**config.mk**
```make
export PLATFORM = asap7
export DESIGN_NAME = wb_trace_buffer_flat
export DESIGN_NICKNAME = d
export VERILOG_FILES = /design/src/rtl/wb_trace_buffer_if.sv /design/src/rtl/wb_trace_buffer.sv /design/src/flat_wrapper.sv
export SDC_FILE = /design/constraint.sdc
export NUM_CORES = 1
export LEC_CHECK = 0
export BUFFER_PORTS_ARGS = -buffer_cell BUFx2_ASAP7_75t_R
export CAP_MARGIN = 15
export CORE_UTILIZATION = 30
export CORNER = WC
export DETAILED_ROUTE_END_ITERATION = 12
export HOLD_SLACK_MARGIN = 5.0
export SETUP_SLACK_MARGIN = 2.0
export SLEW_MARGIN = 20
export SYNTH_ARGS = -nofsm -noshare
export SYNTH_HDL_FRONTEND = slang
export SYNTH_SLANG_ARGS = --single-unit
```
**constraint.sdc**
```tcl
# times in ps, capacitances in fF
create_clock -name clk -period 530 [get_ports clk]
set_input_delay 106 -clock clk [delete_from_list [all_inputs] [get_ports clk]]
set_output_delay 106 -clock clk [all_outputs]
set_load 1 [all_outputs]
```
**src/rtl/wb_trace_buffer_if.sv**
```systemverilog
// ----------------------------------------------------------------------------
// wb_trace_buffer_if
//   Bundles the two streams around the write-back trace buffer:
//     - commit side  : wb_valid, wb_reg[4:0], wb_data[31:0], wb_pc[31:0]
//     - drain side   : out_valid, out_ready, out_pc[31:0], out_reg[4:0],
//                      out_data[31:0], out_seq[SEQ_W-1:0],
//                      out_time[31:0] (only with WB_TRACE_TIMESTAMP_EN)
//   Modports:
//     master : the environment (core + debug consumer); drives the commit
//              fields and out_ready, observes the drained entry.
//     slave  : the trace buffer itself.
//   Optional feature macro: WB_TRACE_TIMESTAMP_EN (adds out_time).
// ----------------------------------------------------------------------------
interface wb_trace_buffer_if #(
    parameter int SEQ_W = 16
);
    logic             wb_valid;
    logic [4:0]       wb_reg;
    logic [31:0]      wb_data;
    logic [31:0]      wb_pc;

    logic             out_valid;
    logic             out_ready;
    logic [31:0]      out_pc;
    logic [4:0]       out_reg;
    logic [31:0]      out_data;
    logic [SEQ_W-1:0] out_seq;
`ifdef WB_TRACE_TIMESTAMP_EN
    logic [31:0]      out_time;

    modport master (
        output wb_valid, wb_reg, wb_data, wb_pc, out_ready,
        input  out_valid, out_pc, out_reg, out_data, out_seq, out_time
    );
    modport slave (
        input  wb_valid, wb_reg, wb_data, wb_pc, out_ready,
        output out_valid, out_pc, out_reg, out_data, out_seq, out_time
    );
`else
    modport master (
        output wb_valid, wb_reg, wb_data, wb_pc, out_ready,
        input  out_valid, out_pc, out_reg, out_data, out_seq
    );
    modport slave (
        input  wb_valid, wb_reg, wb_data, wb_pc, out_ready,
        output out_valid, out_pc, out_reg, out_data, out_seq
    );
`endif
endinterface

```
**src/rtl/wb_trace_buffer.sv**
```systemverilog
// ----------------------------------------------------------------------------
// wb_trace_buffer
//   Captures every committed register-file write of the single-cycle MIPS
//   core (PC, destination register, data), filters writes to $zero, queues
//   the events in a DEPTH-entry FIFO and drains them over a valid/ready
//   stream. Every non-$zero commit consumes a sequence number, accepted or
//   dropped, so gaps in out_seq reveal lost events.
//
//   Ports:
//     clk         in   core clock, rising edge
//     reset       in   synchronous, active-high; wins over push and pop
//     bus         if   wb_trace_buffer_if.slave (commit + drain streams)
//     overflow    out  sticky, set on any dropped event
//     drop_count  out  saturating count of dropped events
//     level       out  current FIFO occupancy (0..DEPTH)
//
//   Parameters: DEPTH (power of two, 2..64), SEQ_W (sequence width).
//   Optional feature macro: WB_TRACE_TIMESTAMP_EN -- adds a free-running
//   32-bit cycle counter whose value is stored with each entry and shown
//   on out_time.
// ----------------------------------------------------------------------------
module wb_trace_buffer #(
    parameter int DEPTH = 8,
    parameter int SEQ_W = 16
) (
    input  logic                     clk,
    input  logic                     reset,
    wb_trace_buffer_if.slave         bus,
    output logic                     overflow,
    output logic [15:0]              drop_count,
    output logic [$clog2(DEPTH):0]   level
);
    localparam int AW = $clog2(DEPTH);
    localparam int LW = AW + 1;
    localparam logic [LW-1:0] FULL_LEVEL = LW'(DEPTH);

    typedef struct packed {
        logic [31:0]      pc;
        logic [4:0]       rd;
        logic [31:0]      data;
        logic [SEQ_W-1:0] seq;
`ifdef WB_TRACE_TIMESTAMP_EN
        logic [31:0]      stamp;
`endif
    } entry_t;

    entry_t           mem [DEPTH];
    logic [AW-1:0]    wptr;
    logic [AW-1:0]    rptr;
    logic [SEQ_W-1:0] seq;
    logic             valid_q;
    logic [LW-1:0]    level_next;
    entry_t           head;
    entry_t           incoming;

    logic push_req;
    logic pop;
    logic full;
    logic push_ok;

    // $zero writes are invisible: no slot, no sequence number, no drop.
    assign push_req = bus.wb_valid && (bus.wb_reg != 5'd0);
    assign pop      = valid_q && bus.out_ready;
    assign full     = (level == FULL_LEVEL);
    // A pop in the same cycle frees the slot, so a full FIFO still accepts.
    assign push_ok  = push_req && (!full || pop);

`ifdef WB_TRACE_TIMESTAMP_EN
    logic [31:0] cycle_cnt;

    always_ff @(posedge clk) begin
        if (reset) cycle_cnt <= '0;
        else       cycle_cnt <= cycle_cnt + 32'd1;
    end
`endif

    always_comb begin
        incoming.pc   = bus.wb_pc;
        incoming.rd   = bus.wb_reg;
        incoming.data = bus.wb_data;
        incoming.seq  = seq;
`ifdef WB_TRACE_TIMESTAMP_EN
        incoming.stamp = cycle_cnt;
`endif
    end

    // NOTE: every path assigns level_next after a default, so no latch forms.
    always_comb begin
        level_next = level;
        if (push_ok && !pop)      level_next = level + LW'(1);
        else if (!push_ok && pop) level_next = level - LW'(1);
    end

    // NOTE: storage has no reset; pointers and level decide what is live.
    always_ff @(posedge clk) begin
        if (push_ok && !reset) mem[wptr] <= incoming;
    end

    // NOTE: state registers use non-blocking assignment so all update together.
    always_ff @(posedge clk) begin
        if (reset) begin
            wptr       <= '0;
            rptr       <= '0;
            level      <= '0;
            valid_q    <= 1'b0;
            seq        <= '0;
            overflow   <= 1'b0;
            drop_count <= '0;
        end else begin
            if (push_req) seq  <= seq + SEQ_W'(1);
            if (push_ok)  wptr <= wptr + AW'(1);
            if (pop)      rptr <= rptr + AW'(1);
            level   <= level_next;
            // No bypass: an entry pushed into an empty FIFO shows next cycle.
            valid_q <= (level_next != '0);
            if (push_req && !push_ok) begin
                overflow <= 1'b1;
                if (drop_count != 16'hFFFF) drop_count <= drop_count + 16'd1;
            end
        end
    end

    assign head          = mem[rptr];
    assign bus.out_valid = valid_q;
    // Fields read as zero while nothing is presented.
    assign bus.out_pc    = valid_q ? head.pc   : '0;
    assign bus.out_reg   = valid_q ? head.rd   : '0;
    assign bus.out_data  = valid_q ? head.data : '0;
    assign bus.out_seq   = valid_q ? head.seq  : '0;
`ifdef WB_TRACE_TIMESTAMP_EN
    assign bus.out_time  = valid_q ? head.stamp : '0;
`endif

endmodule

```
**src/flat_wrapper.sv**
```systemverilog
// flat-port wrapper written by rule: the top's interface ports become plain ports
module wb_trace_buffer_flat 
#(
    parameter int DEPTH = 8,
    parameter int SEQ_W = 16
)
  (clk, reset, overflow, drop_count, level, bus_wb_valid, bus_wb_reg, bus_wb_data, bus_wb_pc, bus_out_ready, bus_out_valid, bus_out_pc, bus_out_reg, bus_out_data, bus_out_seq);
  wb_trace_buffer_if #(.SEQ_W(SEQ_W)) bus_i ();
  input  logic clk;
  input  logic reset;
  output logic overflow;
  output logic [15:0] drop_count;
  output logic [$clog2(DEPTH):0] level;
  input wire logic [$bits(bus_i.wb_valid)-1:0] bus_wb_valid;
  input wire logic [$bits(bus_i.wb_reg)-1:0] bus_wb_reg;
  input wire logic [$bits(bus_i.wb_data)-1:0] bus_wb_data;
  input wire logic [$bits(bus_i.wb_pc)-1:0] bus_wb_pc;
  input wire logic [$bits(bus_i.out_ready)-1:0] bus_out_ready;
  output wire logic [$bits(bus_i.out_valid)-1:0] bus_out_valid;
  output wire logic [$bits(bus_i.out_pc)-1:0] bus_out_pc;
  output wire logic [$bits(bus_i.out_reg)-1:0] bus_out_reg;
  output wire logic [$bits(bus_i.out_data)-1:0] bus_out_data;
  output wire logic [$bits(bus_i.out_seq)-1:0] bus_out_seq;
  assign bus_i.wb_valid = bus_wb_valid;
  assign bus_i.wb_reg = bus_wb_reg;
  assign bus_i.wb_data = bus_wb_data;
  assign bus_i.wb_pc = bus_wb_pc;
  assign bus_i.out_ready = bus_out_ready;
  assign bus_out_valid = bus_i.out_valid;
  assign bus_out_pc = bus_i.out_pc;
  assign bus_out_reg = bus_i.out_reg;
  assign bus_out_data = bus_i.out_data;
  assign bus_out_seq = bus_i.out_seq;
  wb_trace_buffer #(.DEPTH(DEPTH), .SEQ_W(SEQ_W)) u_core (.clk(clk), .reset(reset), .bus(bus_i), .overflow(overflow), .drop_count(drop_count), .level(level));
endmodule
```
# After elaboration in Yosys (flattened, before gate mapping)
# Memory sizes are Yosys's and may differ from the RTL's. A register that Yosys moved wholly into a read port is not among the register bits.
# Index checks and enable logic that the tools add are counted.
[totals]
ff_bits = 44
latchBits = 0
mem_bits_rw = 680
mem_bits_ro = 0
input_bits = 73
out_inout_bits = 107
n_memories = 1
[memory_table]
columns = ["memory", "depth", "width", "read_ports", "rd_clocked_by_memory_dff", "wr", "line_no", "text"]
rows = [
  ["u_core.mem", 8, 85, 1, 1, 1, "wb_trace_buffer.sv:47", "entry_t mem [DEPTH];"],
]
[classes]
n_addsub = 6
mul = 0
div_mod_pow = 0
order_cmp = 0
eq_ne = 2
shift = 0
muxes = 10
n_bitwise = 0
n_reduce_logical = 15
[op_table]
columns = ["cell", "n"]
rows = [
  ["two-way mux 32 bit", 2],
  ["adder 16 x 1 -> 16 bit, second input constant", 2],
  ["two-way mux 16 bit", 1],
  ["inequality test 16 bit, second input constant", 1],
  ["two-way mux 4 bit", 2],
  ["logical AND 1 bit", 7],
  ["adder 3 x 1 -> 3 bit, second input constant", 2],
  ["two-way mux 3 bit", 2],
  ["two-way mux 5 bit", 1],
  ["nonzero test 5 bit", 1],
  ["adder 4 x 1 -> 4 bit, second input constant", 1],
  ["== test 4 bit, second input constant", 1],
  ["zero test 1 bit", 4],
  ["nonzero test 4 bit", 1],
  ["subtractor 4 x 1 -> 4 bit, second input constant", 1],
  ["two-way mux 1 bit", 2],
  ["AND reduction 2 bit", 1],
  ["logical OR 1 bit", 1],
]

# Logic depth before layout (Yosys ltp)
# Gate-level depths: netlist of the first run.
[logic_depth]
ltp_word = 9
ltp_mapped = 9

# Worst setup path before layout of the first run
# Ideal clock, no wire load.
[synth_timing]
kind = "reg2out"
startpoint = "register with a tool-made name"
endpoint = "output bus_out_data[0]"
t_arrival_ps = 412.9
setup_slack_ps = 11.1
path_stages_with_launch = 9
n_path_buf = 4
cell_sequence = "DFFHQNx1 -> BUFx2 -> BUFx2 -> BUFx2 -> NAND2x1 -> OA211x2 -> OR3x1 -> OA211x2 -> BUFx2"
[synth_lines]
columns = ["element", "line_no", "text"]
rows = [
  ["end, declared", "flat_wrapper.sv:22", "output wire logic [$bits(bus_i.out_data)-1:0] bus_out_data;"],
]

==> results of run 1 <==
[what timing repair did]
| action | 4_1_cts | 5_1_grt |
|---|---|---|
| cloned | 1 | 2 |
| hold endpoints to repair | 297 | 0 |
| setup buffers | 0 | 3 |
| endpoints found under the setup margin | 86 | 86 |
| resized for setup | 91 | 32 |
| pin swaps | 7 | 5 |
| hold buffers | 62 | 0 |
[placed cells by master (no fill, tap or decap), drive strengths merged, types with 8 or more instances in the layout]
| cell type | instances |
|---|---|
| AO21 | 737 |
| DFFHQN | 727 |
| BUF | 572 |
| INV | 388 |
| NOR2 | 370 |
| AND2 | 366 |
| OA211 | 345 |
| NAND2 | 334 |
| OR3 | 101 |
| AOI21 | 73 |
| OA21 | 61 |
| AND3 | 24 |
| OR4 | 14 |
| OR2 | 9 |
| AND5 | 8 |
[report_power, final]
part | total, µW | internal [µW] | switching (µW)
combinational | 1250 | 719 | 529
clock | 977 | 519 | 458
sequential | 2010 | 1820 | 187
[through the flow]
step	area, µm²	hold slack (ps)	total power (µW)	utilization (%)	setup slack (ps)
after floorplan	493	78.9	3080	-	11.1
after global placement	515	80.5	3260	31.6	-22.1
after detailed placement	515	81.3	3270	31.6	-22.4
after CTS	541	5.46	4250	33.2	-174
after global routing	543	7.18	4380	33.3	-191
final	543	19.6	4240	33.3	-167
[sequential cells by signal, indices dropped and copies added (netlist names), named ones only]
signal,count
u_core.drop_count,16
u_core.bus.out_valid,1
u_core.mem,680
u_core.wptr,3
u_core.seq,16
u_core.overflow,1
u_core.rptr,3
u_core.level,4
[worst min path at each step]
stage,from,end,slack (ps)
after global routing,bus_wb_pc[4],u_core.mem[2][57]$_DFFE_PP_,7
final,bus_wb_data[4],u_core.mem[2][20]$_DFFE_PP_,20
after global placement,u_core.mem[1][12]$_DFFE_PP_,u_core.mem[1][12]$_DFFE_PP_,81
after CTS,bus_wb_pc[4],u_core.mem[2][57]$_DFFE_PP_,5
after detailed placement,u_core.mem[2][4]$_DFFE_PP_,u_core.mem[2][4]$_DFFE_PP_,81
after floorplan,u_core.mem[2][0]$_DFFE_PP_,u_core.mem[2][0]$_DFFE_PP_,79
[cell families (layout without fill, tap and decap cells)]
kind of cell | after synthesis | in the layout | share of synthesized area, %
flops | 727 | 727 | 43.0
simple gates | 1240 | 1240 | 22.3
compound gates | 1233 | 1233 | 24.8
xor+xnor | 11 | 11 | 0.358
buf+inv | 785 | 962 | 9.58
[routing by layer]
metal / routed length, µm / vias to the layer above / GRT usage (%)
M2: 5140 / 18815 / 19.0
M1: - / 13329 / -
M4: 876 / 187 / 1.43
M6: 0 / 0 / 0
M7: 0 / - / 0
M3: 5470 / 1397 / 15.0
M5: 227 / 0 / 1.14
[worst max-delay path, stage by stage (launching register included)]
cell      delay [ps]
DFFHQNx3         122
BUFx12f           44
BUFx12f           51
OA211x2           61
OR3x1             44
OA211x2           61
BUFx3             34
[cell type report]
cell class	instances	area, µm²
clock inverter	9	1.39
sequential	727	212
fill	7530	1090
timing repair buffer	505	51.4
tap	373	10.9
clock buffer	67	16.6
inverter	381	17.0
multi-input combinational	2484	234
==> results.cfg, run 1 <==
[run_status]
status = finished, violations left
violations = negative setup slack

[logic_synthesis]
synthTopCellsByArea = DFFHQNx1, AO21x1, OA211x2, NOR2x1, AND2x2
synth_nets = 4069
synthTopCellsByCount = AO21x1, DFFHQNx1, INVx1, NOR2x1, AND2x2
synthCells = 3996
synth_top_area_cell = DFFHQNx1
synth_flop_cell = DFFHQNx1
synthArstFlopShare_pct = 0
synth_most_common_cell = AO21x1
synth.avg_cell_area_um2 = 0.123
ys_ff_latch = 727
yosysTopAreaCellShare_pct = 43.0
ys_seq_area_share_pct = 43.0
synthDistinctLibCells = 38
yosys_warnings = 1
syn_area_um2 = 493

[worst_setup_path]
rrSetupSlack_ps = 24
critPathLaunchType = flop
arrival_ps = 591
reg2regPathDepth = 6
worstReg2RegStart = u_core.level[2]$_SDFF_PP0_
cp.required_ps = 424
end_kind = primary output
path_class = flop to primary output
endpoint = bus_out_pc[5]
path_max_fanout = 31
r2r-end = u_core.mem[5][24]$_DFFE_PP_

[sta]
fmax_mhz = 1440
slew_violations = 0
tns_ps = -12873
worst_slack_ps = -167
fin_crit_sh_pct = 131
fin_crit_ps = 697
fin_skew_ps = 16.8
rsz0062_at_grt = yes
tightest_slew_ps = 194
setup_viol = 85
slew_headroom_pct = 39.5
final_hold_viol_count = 0

[placed_design]
gp_congestion = 0.550
port_buffers = 179
dp_cells = 4402
hpwl_mm = 7.76

[grt]
grt_max_degree = 55
grt-ovfl-total = 0
grt_pass1_vias = 29858
grt_use_total_pct = 7.53
grt_pass1_wl_mm = 17.2

[route]
wl_per_cell_um = 2.58
dr.first_iter.drc_count = 781
wl_mm = 11.7
via_per_inst = 7.42
dr.pass1.iters = 4
antenna_left = 0
drc = 0
num_vias = 33728

[layout]
area_delta_synth_final_pct = 10.2
stdcell_count = 4546
antennaDiodeCount = 0
final_net_count = 4216
drive_above_1_share_pct = 33.3

[power]
powerDensity_mw_per_mm2 = 7810
peakVddDrop_v = 0.00303
p_leak_uw = 7.51

[cts]
clock_latency_ps = 146
cts.clk_slew.worst_paths_ps = 23
cts_buffers = 44
cts_max_level = 2
clockRootBuffer = BUFx8
cts_tree = built
cts.path.max_buffers = 3
cts_sinks = 727

[floorplanning]
fp-row-count = 149
core_mm2 = 0.00163
io_pins = 180
initial_core_util_pct = 30.2
dieArea_mm2 = 0.00181
die_w_um = 42.5
die_h_um = 42.5

[worst_hold_path]
min_path_cells = 2
worstHoldPathType = primary input to flop

[flow_run]
cap_viol_max_count = 0
No activity file was read; power rests on OpenSTA's default activity.
==> inputs of run 2 (changes only) <==
==> constraint.sdc (replaced) <==
# times in ps, capacitances in fF
create_clock -name clk -period 600 [get_ports clk]
set_input_delay 120 -clock clk [delete_from_list [all_inputs] [get_ports clk]]
set_output_delay 120 -clock clk [all_outputs]
set_load 1 [all_outputs]
==> run 2 against run 1 <==
Against the previous run:
- the run still ends with negative setup slack unresolved
- non-clock buffer count is 135 lower
- sequential power down 11%
- via count shrank 0.86%
==> results.cfg, run 2 (same netlist as run 1, synthesis figures left out) <==
[worst_setup_path]
crit_path_max_incr_delay_ps = 129
cp.required_ps = 480
rrSetupSlack_ps = 45
path_cells = BUFx16f -> BUFx6f -> OA211x2 -> OR3x1 -> OA211x2 -> BUFx2
end_kind = primary output
path_max_fanout = 13
arrival_ps = 613
critPathLaunchType = flop
cp_slowest_cell = DFFHQNx3
path_class = flop to primary output
critPathMostFrequentCell = OA211x2

[sta]
slew_violations = 0
fin_crit_ps = 733
rsz0062_at_grt = yes
final_hold_viol_count = 0
setup_viol = 85
fin_skew_ps = 17.5
fin_crit_sh_pct = 122
timing.hold.ws_ps = 16.4
slew_headroom_pct = 39.5
fmax_mhz = 1360
tightest_slew_ps = 194
worst_slack_ps = -133

[cts]
cts_buffers = 44
clock_latency_ps = 149
cts.clk_slew.worst_paths_ps = 23
clockRootBuffer = BUFx8
cts.path.max_buffers = 3
cts_sinks = 727
cts_max_level = 2
cts_tree = built

[route]
via_per_inst = 7.57
dr.first_iter.drc_count = 715
wl_per_cell_um = 2.66
antenna_left = 0
drc = 0
wl_mm = 11.7
num_vias = 33439
dr.pass1.iters = 4

[layout]
largest_register_ffs = 680
design_area_um2 = 534
fin_util_pct = 32.8
final_common_cell = AO21x1
antennaDiodeCount = 0
top_regs = u_core.mem x680, u_core.drop_count x16, u_core.seq x16
regMostFlops = u_core.mem
area_delta_synth_final_pct = 8.38
fillers = 7401
final_net_count = 4081
drive_above_1_share_pct = 31.2
layout_common_cells = AO21x1, DFFHQNx1, INVx1

[run_status]
violations = negative setup slack
status = finished, violations left

[floorplanning]
fp-row-count = 149
initial_core_util_pct = 30.2
core_mm2 = 0.00163
dieArea_mm2 = 0.00181
die_w_um = 42.5
io_pins = 180
die_h_um = 42.5

[placed_design]
hpwl_mm = 7.44
gp_congestion = 0.548
post-place-ws_ps = 22.0
port_buffers = 179
postPlaceCellArea_um2 = 504

[grt]
grt_pass1_vias = 29393
grt_pass1_wl_mm = 17.1
grt_max_degree = 60
grt-ovfl-total = 0
grt_use_total_pct = 7.47

[power]
peakVddDrop_v = 0.00283
p_leak_uw = 7.22
powerDensity_mw_per_mm2 = 7210
total_power_uw = 3850

[flow_run]
cap_viol_max_count = 0

[worst_hold_path]
worstHoldPathType = primary input to flop
-- run 2: repair_timing --
item / in CTS / in global routing
hold buffers: 9 / 5
hold endpoints to repair: 19 / 10
gates cloned: 4 / 7
setup buffers: 7 / 3
endpoints found under the setup margin: 85 / 85
pin swaps: 1 / 27
gates resized for setup: 62 / 48
-- run 2: worst paths after layout --
check / startpoint / end / depth (start not counted)
min: reset / u_core.seq[14]$_SDFFE_PP0P_ / 2
max: flop / bus_out_pc[21] / 6
min reg2reg: u_core.mem[4][11]$_DFFE_PP_ / u_core.mem[4][11]$_DFFE_PP_ / 1
max reg2reg: u_core.level[2]$_SDFF_PP0_ / u_core.mem[7][67]$_DFFE_PP_ / 6
-- run 2: per-stage QoR --
stage                     std cells  TNS, ps
after floorplan                3996        0
after global placement         4300        0
after detailed placement       4300        0
after CTS                      4402   -10240
after global routing           4417   -12142
final                          4417   -10063
-- run 2: per-layer routing --
metal  track usage [%]  vias up  wire [µm]
M1                   -    13065          -
M2                18.8    18754       5130
M3                14.7     1438       5440
M4                1.71      182        914
M5                1.16        0        246
M6                   0        0          0
M7                   0        -          0
-- run 2: report_power, final --
group          internal [µW]  switching (µW)
Combinational            628             468
Clock                    542             430
Sequential              1610             166
Total                   2780            1060
-- run 2: layout make-up --
type | count | area [µm²] | area share [%]
Clock buffer | 67 | 19.0 | 3.55
Timing Repair Buffer | 370 | 38.7 | 7.25
Multi-Input combinational cell | 2484 | 234 | 43.7
Clock inverter | 15 | 2.70 | 0.505
Sequential cell | 727 | 212 | 39.7
Inverter | 381 | 17.1 | 3.21
Tap cell | 373 | 10.9 | 2.04
-- run 2: critical path, delay by kind of cell (launching register included) --
kind	cells	cell delay (ps)
compound gates	2	112
flops	1	129
buf+inv	3	138
simple gates	1	53
